==> src/rtl/psd_pkg.sv <==
// Shared types and default sizes for the PSD readout path.
// Bin addresses, accumulator words and the readout FSM states.
package psd_pkg;

    localparam int N_BINS_DEF    = 1024;
    localparam int ACC_WIDTH_DEF = 48;
    localparam int OUT_WIDTH_DEF = 32;

    typedef logic [$clog2(N_BINS_DEF)-1:0] bin_addr_t;
    typedef logic [ACC_WIDTH_DEF-1:0]      acc_word_t;

    typedef enum logic [1:0] {
        IDLE,
        READ,
        DRAIN
    } readout_state_t;

endpackage

==> src/rtl/psd_readout_if.sv <==
// AXI-Stream style valid/ready bundle carrying normalised PSD bins.
interface Axis_If #(
    parameter int W = 32
);

    logic         valid;
    logic         ready;
    logic         last;
    logic [W-1:0] data;

    modport master (output valid, output data, output last, input ready);
    modport slave  (input valid, input data, input last, output ready);

endinterface

==> src/rtl/psd_readout_fifo.sv <==
// Small synchronous FIFO buffering normalised bins ahead of the stream.
module psd_readout_fifo #(
    parameter int W = 33,
    parameter int DEPTH = 4,
    localparam int PW = $clog2(DEPTH),
    localparam int CW = $clog2(DEPTH) + 1
) (
    input  logic          clk,
    input  logic          reset_n,
    input  logic          push,
    input  logic [W-1:0]  din,
    input  logic          pop,
    output logic [W-1:0]  dout,
    output logic          empty,
    output logic [CW-1:0] count
);

    logic [W-1:0]  mem [DEPTH];
    logic [PW-1:0] wr_ptr;
    logic [PW-1:0] rd_ptr;

    always_ff @(posedge clk) begin
        if (!reset_n) begin
            wr_ptr <= '0;
            rd_ptr <= '0;
            count  <= '0;
        end else begin
            if (push) wr_ptr <= wr_ptr + 1'b1;
            if (pop)  rd_ptr <= rd_ptr + 1'b1;
            count <= count + CW'(push) - CW'(pop);
        end
    end

    always_ff @(posedge clk) begin
        if (push) mem[wr_ptr] <= din;
    end

    assign dout  = mem[rd_ptr];
    assign empty = (count == '0);

endmodule

==> src/rtl/psd_readout.sv <==
// Streams PSD bins from the bin RAM, normalised and saturated,
// optionally clearing each bin once its read data has returned.
module psd_readout
    import psd_pkg::*;
#(
    parameter int N_BINS        = N_BINS_DEF,
    parameter int ACC_WIDTH     = ACC_WIDTH_DEF,
    parameter int OUT_WIDTH     = OUT_WIDTH_DEF,
    parameter int RAM_LATENCY   = 2,
    parameter int FIFO_DEPTH    = 4,
    parameter int CLEAR_ON_READ = 1,
    localparam int AW = $clog2(N_BINS)
) (
    input  logic                 clk,
    input  logic                 reset_n,
    input  logic                 start,
    input  logic [5:0]           avg_shift,
    output logic                 busy,
    output logic                 ram_rd_en,
    output logic [AW-1:0]        ram_rd_addr,
    input  logic [ACC_WIDTH-1:0] ram_rd_data,
    output logic                 ram_wr_en,
    output logic [AW-1:0]        ram_wr_addr,
    Axis_If.master               data_out
);

    localparam int CW = $clog2(FIFO_DEPTH) + 1;

    readout_state_t       state;
    readout_state_t       state_nx;
    logic [AW-1:0]        addr;
    logic [5:0]           shift_q;
    logic [RAM_LATENCY-1:0] pipe_v;
    logic [AW-1:0]        pipe_a [RAM_LATENCY];
    logic [CW-1:0]        fifo_count;
    logic [CW-1:0]        inflight;
    logic                 issue;
    logic                 room;
    logic                 tap;
    logic                 pop;
    logic                 empty;
    logic [ACC_WIDTH-1:0] y;
    logic [OUT_WIDTH-1:0] norm;
    logic [OUT_WIDTH:0]   fifo_din;
    logic [OUT_WIDTH:0]   fifo_dout;

    always_comb begin
        inflight = '0;
        for (int i = 0; i < RAM_LATENCY; i++)
            inflight = inflight + CW'(pipe_v[i]);
    end

    // Reads in flight already own a FIFO slot, so no return is ever dropped.
    assign room  = (fifo_count + inflight) < CW'(FIFO_DEPTH);
    assign issue = reset_n &
                   ((state == IDLE && start) || (state == READ && room));
    assign pop   = data_out.valid & data_out.ready;

    always_comb begin
        state_nx = state;
        unique case (state)
            IDLE:    if (start) state_nx = READ;
            READ:    if (issue && addr == AW'(N_BINS - 1)) state_nx = DRAIN;
            DRAIN:   if (pop && fifo_dout[OUT_WIDTH]) state_nx = IDLE;
            default: state_nx = IDLE;
        endcase
    end

    always_ff @(posedge clk) begin
        if (!reset_n) begin
            state   <= IDLE;
            addr    <= '0;
            shift_q <= '0;
            pipe_v  <= '0;
        end else begin
            state <= state_nx;
            if (state == IDLE && start) shift_q <= avg_shift;
            if (issue) addr <= addr + 1'b1;
            pipe_v[0] <= issue;
            for (int i = 1; i < RAM_LATENCY; i++)
                pipe_v[i] <= pipe_v[i-1];
        end
    end

    always_ff @(posedge clk) begin
        pipe_a[0] <= addr;
        for (int i = 1; i < RAM_LATENCY; i++)
            pipe_a[i] <= pipe_a[i-1];
    end

    assign tap = pipe_v[RAM_LATENCY-1];

    // Logical shift; shifts of ACC_WIDTH or more naturally yield zero.
    assign y    = ram_rd_data >> shift_q;
    assign norm = (|y[ACC_WIDTH-1:OUT_WIDTH]) ? '1 : y[OUT_WIDTH-1:0];

    assign fifo_din = {pipe_a[RAM_LATENCY-1] == AW'(N_BINS - 1), norm};

    psd_readout_fifo #(
        .W     (OUT_WIDTH + 1),
        .DEPTH (FIFO_DEPTH)
    ) u_fifo (
        .clk     (clk),
        .reset_n (reset_n),
        .push    (tap),
        .din     (fifo_din),
        .pop     (pop),
        .dout    (fifo_dout),
        .empty   (empty),
        .count   (fifo_count)
    );

    assign busy        = (state != IDLE);
    assign ram_rd_en   = issue;
    assign ram_rd_addr = addr;
    assign ram_wr_en   = (CLEAR_ON_READ != 0) & tap;
    assign ram_wr_addr = pipe_a[RAM_LATENCY-1];

    assign data_out.valid = !empty;
    assign data_out.data  = fifo_dout[OUT_WIDTH-1:0];
    assign data_out.last  = !empty & fifo_dout[OUT_WIDTH];

endmodule

==> src/flat_wrapper.sv <==
// flat-port wrapper written by rule: the top's interface ports become plain ports
module psd_readout_flat import psd_pkg::*;
#(
    parameter int N_BINS        = N_BINS_DEF,
    parameter int ACC_WIDTH     = ACC_WIDTH_DEF,
    parameter int OUT_WIDTH     = OUT_WIDTH_DEF,
    parameter int RAM_LATENCY   = 2,
    parameter int FIFO_DEPTH    = 4,
    parameter int CLEAR_ON_READ = 1,
    localparam int AW = $clog2(N_BINS)
)
  (clk, reset_n, start, avg_shift, busy, ram_rd_en, ram_rd_addr, ram_rd_data, ram_wr_en, ram_wr_addr, data_out_valid, data_out_data, data_out_last, data_out_ready);
  Axis_If #(.W(32)) data_out_i ();
  input  logic clk;
  input  logic reset_n;
  input  logic start;
  input  logic [5:0] avg_shift;
  output logic busy;
  output logic ram_rd_en;
  output logic [AW-1:0] ram_rd_addr;
  input  logic [ACC_WIDTH-1:0] ram_rd_data;
  output logic ram_wr_en;
  output logic [AW-1:0] ram_wr_addr;
  output wire logic [$bits(data_out_i.valid)-1:0] data_out_valid;
  output wire logic [$bits(data_out_i.data)-1:0] data_out_data;
  output wire logic [$bits(data_out_i.last)-1:0] data_out_last;
  input wire logic [$bits(data_out_i.ready)-1:0] data_out_ready;
  assign data_out_valid = data_out_i.valid;
  assign data_out_data = data_out_i.data;
  assign data_out_last = data_out_i.last;
  assign data_out_i.ready = data_out_ready;
  psd_readout #(.N_BINS(N_BINS), .ACC_WIDTH(ACC_WIDTH), .OUT_WIDTH(OUT_WIDTH), .RAM_LATENCY(RAM_LATENCY), .FIFO_DEPTH(FIFO_DEPTH), .CLEAR_ON_READ(CLEAR_ON_READ)) u_core (.clk(clk), .reset_n(reset_n), .start(start), .avg_shift(avg_shift), .busy(busy), .ram_rd_en(ram_rd_en), .ram_rd_addr(ram_rd_addr), .ram_rd_data(ram_rd_data), .ram_wr_en(ram_wr_en), .ram_wr_addr(ram_wr_addr), .data_out(data_out_i));
endmodule
==> config.mk <==
export PLATFORM = asap7
export DESIGN_NAME = psd_readout_flat
export DESIGN_NICKNAME = d
export VERILOG_FILES = /design/src/rtl/psd_pkg.sv /design/src/rtl/psd_readout_if.sv /design/src/rtl/psd_readout_fifo.sv /design/src/rtl/psd_readout.sv /design/src/flat_wrapper.sv
export SDC_FILE = /design/constraint.sdc
export NUM_CORES = 1
export LEC_CHECK = 0
export ABC_AREA = 0
export BUFFER_PORTS_ARGS = -buffer_cell BUFx4_ASAP7_75t_R
export CORE_UTILIZATION = 50
export CORNER = BC
export DETAILED_ROUTE_END_ITERATION = 10
export PLACE_DENSITY = 0.67
export SKIP_LAST_GASP = 1
export SLEW_MARGIN = 0
export SYNTH_ARGS = -nofsm -noshare
export SYNTH_HDL_FRONTEND = slang
export SYNTH_HIERARCHICAL = 1
export SYNTH_MINIMUM_KEEP_SIZE = 0
export SYNTH_SLANG_ARGS = --single-unit
==> constraint.sdc <==
# times in ps, capacitances in fF
create_clock -name clk -period 790 [get_ports clk]
set_clock_uncertainty 5 [all_clocks]
set_input_delay 118.5 -clock clk [delete_from_list [all_inputs] [get_ports clk]]
set_output_delay 118.5 -clock clk [all_outputs]
set_load 10 [all_outputs]
# Yosys cells after proc, flatten, opt, wreduce, memory -nomap -nowiden
# Memory sizes are Yosys's and may differ from the RTL's. A register that Yosys moved wholly into a read port is not among the register bits.
# Index checks and enable logic that the tools add are counted.
[word_totals] in_bits=58 reg_bits=27 output_inout_bits=57 memories=2 ram_bits=152 elab_cells=48
[op_classes] shifts=1 n_mux=9 n_eq_ne=7 add_sub_neg=7 n_bitwise=3 magnitude_cmp=1 n_reduce_logical=11
[memory_table] memory="u_core.u_fifo.mem" depth=4 word_bits=33 rd=1 rd_clocked_by_memory_dff=1 wr=1 line="psd_readout_fifo.sv:18" rtl="logic [W-1:0] mem [DEPTH];"
[memory_table] memory="u_core.pipe_a" depth=2 word_bits=10 rd=2 rd_clocked_by_memory_dff=0 wr=2 line="psd_readout.sv:34" rtl="logic [AW-1:0] pipe_a [RAM_LATENCY];"
[op_table] operator="$shr A48 B6 Y48" count=1
[op_table] operator="$mux W32" count=1
[op_table] operator="$eq A10 B10 Y1 const B" count=2
[op_table] operator="$reduce_or A16 Y1" count=1
[op_table] operator="$add A10 B1 Y10 const B" count=1
[op_table] operator="$mux W2" count=5
[op_table] operator="$pmux W2 S3" count=1
[op_table] operator="$add A2 B1 Y2 const B" count=2
[op_table] operator="$logic_and A1 B1 Y1" count=4
[op_table] operator="$ne A2 B2 Y1 const B" count=2
[op_table] operator="$add A3 B1 Y3" count=1
[op_table] operator="$add A3 B3 Y3" count=1
[op_table] operator="$and A1 B1 Y1" count=3
[op_table] operator="$logic_not A3 Y1" count=1
[op_table] operator="$lt A3 B3 Y1 const B" count=1
[op_table] operator="$reduce_and A3 Y1" count=1
[op_table] operator="$sub A3 B1 Y3" count=1
[op_table] operator="$add A1 B1 Y2" count=1
[op_table] operator="$eq A2 B1 Y1 const B" count=1
[op_table] operator="$eq A2 B2 Y1 const B" count=1
[op_table] operator="$logic_not A2 Y1" count=1
[op_table] operator="$mux W1" count=2
[op_table] operator="$ne A2 B1 Y1 const B" count=1
[op_table] operator="$reduce_bool A2 Y1" count=1
[op_table] operator="other kinds (2)" count=2

# Logic depth before layout (Yosys ltp)
# Gate-level depths: netlist of the first run.
[logic_depth] word_depth=9 depth_mapped=14 depth_no_buf=9

# Modules after synthesis
# Netlist of the first run, hierarchy kept.
[by_module_without_submodules] mod="psd_readout_fifo" n_inst=1 seq_area_each_um2=41.116 cells_per_inst=769 area_per_inst_um2=95.922
[by_module_without_submodules] mod="psd_readout" n_inst=1 seq_area_each_um2=11.664 cells_per_inst=759 area_per_inst_um2=82.975

# Least setup slack after synthesis of the first run
# Ideal clock, no wire load.
[synth_path] kind="input -> register" start="input ram_rd_data[47]" end="memory u_core.u_fifo.mem[3][12]" path_stages=11 arrival_ps=356.2 setup_time_ps=7.0 path_slack_ps=421.8 required_time_ps=778.0 n_path_buf=3 path_cell_list="BUFx2 AO21x1 AO21x1 AO221x1 OR5x1 AO22x2 BUFx6f BUFx6f OR4x1 OR4x1 OA21x2"
[synth_via] elab_chain_len=3
[synth_rtl] element="start: declaration" line="flat_wrapper.sv:21" rtl="input logic [ACC_WIDTH-1:0] ram_rd_data;"
[synth_rtl] element="$shr A48 B6 Y48 *" line="psd_readout.sv:94" rtl="assign y = ram_rd_data >> shift_q;"
[synth_rtl] element="$reduce_or A16 Y1" line="psd_readout.sv:95" rtl="assign norm = (|y[ACC_WIDTH-1:OUT_WIDTH]) ? '1 : y[OUT_WIDTH-1:0];"
[synth_rtl] element="$mux W32 *" line="psd_readout.sv:95"
[synth_rtl] element="net u_core.fifo_din[12]" line="psd_readout.sv:44" rtl="logic [OUT_WIDTH:0] fifo_din;"
[synth_rtl] element="end: declaration" line="psd_readout_fifo.sv:18"
# Mark *: on every way through the listed nets, which the timed path passes. The rest lies on a longest branch.

==> impl_metrics.yaml, run 1 <==
clock_tree:
  cts_sinks: 181
  cts-hold-fix-buffers: 0
  cts_tree: "built"
  clock_path_buffers: 2
  clk_latency_ps: 67
  cts.htree.levels: 4
  cts-root-buf: "BUFx4"
  cts_setup_buffers: 0
  cts.clk_slew.worst_paths_ps: 14
  cts-resized-gates: 0
  cts_made_buffers: 17
synthesis:
  yosysWarnings: 34
  synth.largest_area_cell: "DFFHQNx1"
  yosys-top-cells-count: "194 x INVx1, 181 x DFFHQNx1, 144 x OA21x2, 143 x OA211x2, 139 x AO21x1"
  syn_avg_cell_area_um2: 0.117
  yosysSeqAreaShare_pct: 29.5
  yosysMostFrequentCell: "INVx1"
  synth_ff_type: "DFFHQNx1"
  syn_inst: 1528
  synthArstFlopShare_pct: 0
  yosys.area.top_type_share_pct: 29.5
  yosysUniqueCellTypes: 44
  ys_seq_elements: 181
  synth_fp_nets: 1587
  ys_top_cells_by_area: "DFFHQNx1 30%, OA211x2 9.3%, OA21x2 8.2%"
  mappedNetlistArea_um2: 179
sta:
  hold_violations: 0
  setup_viol: 0
  min_period_over_period_pct: 65.1
  setup_slack_ps: 276
  rsz0062_at_grt: "false"
  max-slew-margin-rel_pct: 16.3
  fin_tns_setup_ps: 0
  max_freq_mhz: 1940
  finalMaxSlewViolations: 0
  finalCriticalPeriod_ps: 514
  worst_slew_pin_slew_ps: 268
worst_setup_path:
  crit_chain: "INVx1 -> AO21x1 -> AND2x2 -> BUFx4"
  r2r-end: "u_core/u_fifo/mem[1][19]"
  r2r_cells: 10
  crit_family: "buffers and inverters"
  critical_path_buf_inv_count: 2
  worstSetupStartpointType: "register"
  max_stage_delay_ps: 125
  worstSetupEndpointType: "output pin"
  crit_arrival_ps: 391
  crit_required_ps: 667
  reg2reg_slack_ps: 295
  cp_max_fo: 34
  worst-setup-path-type: "register to output pin"
  cp_slowest_cell: "INVx1"
  reg2reg_from: "u_core/shift_q[0]"
detailed_routing:
  dr_total_vias: 13700
  wl_per_cell_um: 2.46
  wl_m2_um: 1730
  drc: 0
  wl_um: 4120
  via_per_inst: 8.17
  drtIter0Drc: 417
  wl_m4_um: 379
  first_pass_iters: 4
  route.m3.wl_um: 1910
  drtAntennaViolNets: 0
grt:
  grtUsagem3_pct: 21.2
  grt_overflow: 0
  grt_pass1_vias: 11900
  use_m4_pct: 2.99
  gr-max-usage-layer: "M2"
  grt_pass1_wl_um: 6260
  grt_use_m2_pct: 28.1
  grt_max_degree: 84
  track_usage_pct: 11.2
die:
  die_area_um2: 437
  coreArea_um2: 351
  die_y_um: 20.9
  io_pins: 115
  die_w_um: 20.9
  rows: 69
  initial_core_util_pct: 51.0
min_path:
  hold_start: "u_core/pipe_a[0][4]"
  hold-path-endpoint: "u_core/pipe_a[0][14]"
  holdPathStages: 1
  hold_path_class: "register to register"
pwr:
  peakVddDrop_mv: 2.65
  p_total_uw: 1700
  p_per_area_nw_per_um2: 9000
  leakagePower_uw: 0.118
cells_and_area:
  num-nets-final: 1585
  diodes: 0
  areaGrowthSynthToFinish_pct: 5.91
  drive_above_1_share_pct: 35.8
  fin_util_pct: 54.0
placement:
  dp_hpwl_um: 2750
  pre_cts_ws_ps: 301
  gp_congestion: 0.573
  numPortBuffers: 114
run:
  max_cap_viol_count: 0
run_status:
  status: "completed"
## power by group
part           total, uW  switching, uW  leakage (uW)  internal [uW]
clock network        322            143       0.00531            179
registers            542           68.4        0.0293            474
logic                841            443        0.0831            398
total               1700            655         0.118           1050
## stage by stage
| stage | hold slack, ps | cells | instance area (um2) |
|---|---|---|---|
| finish | 21.1 | 1677 | 189 |
| CTS | 22.0 | 1677 | 189 |
| floorplan | 23.2 | 1528 | 179 |
| detailed placement | 23.4 | 1645 | 183 |
| global route | 22.2 | 1677 | 189 |
| global placement | 23.2 | 1645 | 183 |
## layer usage
metal  part of all wire [%]  vias up
M7                        0        -
M2                       42     7496
M6                        0        0
M4                      9.2       82
M3                       46      796
M5                      2.2        2
M1                        -     5331
## worst max-delay path by stage
stage	start	slack, ps	depth (start not counted)	end
floorplan	ram_rd_data[47]	422	11	u_core/u_fifo/mem[3][12]
global placement	u_core/shift_q[0]	302	10	u_core/u_fifo/mem[1][24]
detailed placement	u_core/shift_q[0]	301	10	u_core/u_fifo/mem[1][19]
CTS	register	274	4	data_out_last
global route	register	259	4	data_out_last
finish	register	276	4	data_out_last
## cell families (layout without fill, tap and decap cells)
group	after synthesis	in the layout	share of synthesized area, %
flops	181	181	29.5
fa+ha+maj	3	3	0.261
buf+inv	342	353	11.7
xor+xnor	10	10	0.896
compound gates	537	537	34.2
simple gates	455	455	23.5
## sequential cells by signal, summed over array words and instances (netlist names), named ones only
name,count
u_core/pipe_a,20
u_core/pipe_v,2
u_core/ram_rd_addr,10
u_core/shift_q,6
u_core/state,2
u_core/u_fifo/count,3
u_core/u_fifo/mem,132
u_core/u_fifo/rd_ptr,2
u_core/u_fifo/wr_ptr,2
## cells in the final DEF (no fill, tap or decap), drive strengths merged
cell	count
NAND2	136
BUF	148
OA211	143
OR3	88
CKINVDC	2
AO22	7
AND3	27
OR4	56
OA31	15
AO32	7
OA21	144
AO33	1
OR5	2
AO21	139
AO31	2
AO211	6
AO221	4
NOR2	47
DFFHQN	181
AND2	46
AOI21	17
NOR3	2
INV	203
AOI22	7
OAI22	5
XNOR2	10
OR2	13
MAJ	2
AOI211	27
FA	1
AND4	35
NAND3	3
OAI21	13
## area by class of cell
type / instances / area (um2)
Inverter: 196 / 8.62
Fill cell: 1967 / 162
Multi-Input combinational cell: 1005 / 105
Sequential cell: 181 / 52.9
Timing Repair Buffer: 125 / 12.7
Tap cell: 138 / 4.02
Clock inverter: 9 / 1.34
Clock buffer: 23 / 4.78
No activity file was read; power rests on OpenSTA's default activity.
==> run 2, diff against run 1 <==
Clock period 790 ps to 500 ps, I/O delays scaled along.
==> run 2 against run 1 <==
Against the previous run:
- global-route usage down 0.20 points
- final cell count grew 0.54%
- critical path depth is 6 higher
- via count shrank 1.6%
- routed wire length is 2.7% lower
- clock-buffer cell count up 3
- cell area up 0.52%
- critical endpoint is now u_core/u_fifo/mem[3][2]
- largest power group unchanged
==> impl_metrics.yaml, run 2 (same netlist as run 1, synthesis figures left out) <==
placement:
  dp_hpwl_um: 2760
  pre_cts_ws_ps: 112
  dpl_cell_area_um2: 184
  gp_congestion: 0.586
  numPortBuffers: 114
clock_tree:
  cts-resized-gates: 0
  cts_sinks: 181
  clock_path_buffers: 2
  cts_made_buffers: 17
  clk_latency_ps: 65
  cts_tree: "built"
  cts.clk_slew.worst_paths_ps: 13
  cts.htree.levels: 4
  cts_setup_buffers: 0
  cts-root-buf: "BUFx4"
  cts-hold-fix-buffers: 0
die:
  initial_core_util_pct: 51.0
  rows: 69
  io_pins: 115
  coreArea_um2: 351
  die_y_um: 20.9
  die_area_um2: 437
  die_w_um: 20.9
detailed_routing:
  route.m3.wl_um: 1900
  drtIter0Drc: 408
  drtAntennaViolNets: 0
  wl_m2_um: 1680
  wl_per_cell_um: 2.38
  via_per_inst: 8.00
  wl_um: 4010
  dr_total_vias: 13500
  wl_m4_um: 341
  drc: 0
  first_pass_iters: 4
cells_and_area:
  num-nets-final: 1594
  areaGrowthSynthToFinish_pct: 6.45
  fin_area_um2: 190
  mostFrequentLayoutCells: "194 x INVx1, 177 x DFFHQNx1, 144 x OA21x2"
  fin_util_pct: 54.2
  n_fill_cell: 1898
  drive_above_1_share_pct: 36.2
  diodes: 0
  largest_reg_flops: 132
  top_register: "u_core/u_fifo/mem"
  final_common_cell: "INVx1"
worst_setup_path:
  worstSetupStartpointType: "register"
  crit_required_ps: 555
  cp_slowest_cell: "DFFHQNx3"
  crit_arrival_ps: 453
  r2r_cells: 10
  crit_chain: "BUFx3 -> AND2x2 -> AO21x1 -> AO21x1 -> MAJx2 -> OA31x2 -> AO22x2 -> OR4x1 -> OR4x1 -> OA21x2"
  max_stage_delay_ps: 81
  reg2reg_slack_ps: 102
  cp_num_cells: 10
  crit_path_end: "u_core/u_fifo/mem[3][2]"
  critical_path_buf_inv_count: 1
  r2r-end: "u_core/u_fifo/mem[3][2]"
  worstSetupEndpointType: "register"
  crit_family: "compound AO/OA/AOI/OAI gates"
  cp-startpoint: "u_core/shift_q[1]"
  cp_max_fo: 34
  worst-setup-path-type: "register to register"
  reg2reg_from: "u_core/shift_q[1]"
grt:
  grt_pass1_wl_um: 6190
  track_usage_pct: 11.0
  grt_pass1_vias: 11900
  grt_overflow: 0
  grt_max_degree: 95
sta:
  worst_slew_pin_slew_ps: 183
  max_freq_mhz: 2510
  fin_tns_setup_ps: 0
  finalMaxSlewViolations: 0
  hold_violations: 0
  rsz0062_at_grt: "false"
  max-slew-margin-rel_pct: 42.7
  setup_viol: 0
  setup_slack_ps: 102
  min_period_over_period_pct: 79.5
  finalCriticalPeriod_ps: 398
pwr:
  peakVddDrop_mv: 5.21
  p_per_area_nw_per_um2: 14300
  leakagePower_uw: 0.119
run:
  max_cap_viol_count: 0
min_path:
  hold_start: "u_core/pipe_a[0][4]"
  hold_path_class: "register to register"
run_status:
  status: "completed"
## run 2: worst min path at each step
stage | endpoint | depth (start not counted)
after floorplan | u_core/pipe_a[0][10] | 1
after global placement | u_core/pipe_a[0][15] | 1
after detailed placement | u_core/pipe_a[0][17] | 1
after CTS | u_core/pipe_a[0][14] | 1
after global routing | u_core/pipe_a[0][14] | 1
final | u_core/pipe_a[0][14] | 1
## run 2: cell type report
cell class / count / area, um2 / share of cell area (%)
clock buffer: 26 / 5.61 / 2.95
inverter: 196 / 8.62 / 4.52
sequential: 181 / 52.9 / 27.8
tap: 138 / 4.02 / 2.11
clock inverter: 6 / 0.525 / 0.276
multi-input combinational: 1005 / 105 / 55.2
timing repair buffer: 134 / 13.6 / 7.15
## run 2: metrics by stage
stage	cells	hold WS (ps)	total power, uW
after floorplan	1528	23.2	1970
after global placement	1654	23.2	2190
after detailed placement	1654	23.4	2200
after CTS	1686	21.6	2720
after global routing	1686	23.1	2790
final	1686	21.6	2710
## run 2: routing by layer
metal,vias up,share of wire [%],global-route usage (%)
M1,5349,-,-
M2,7307,42,27.5
M3,751,47,21.1
M4,80,8.5,2.73
M5,0,2.1,2.15
M6,0,0,0
M7,-,0,0
## run 2: power breakdown
part | internal (uW) | total [uW] | switching (uW)
Combinational | 625 | 1330 | 707
Clock | 322 | 536 | 214
Sequential | 749 | 846 | 96.7
Total | 1700 | 2710 | 1020
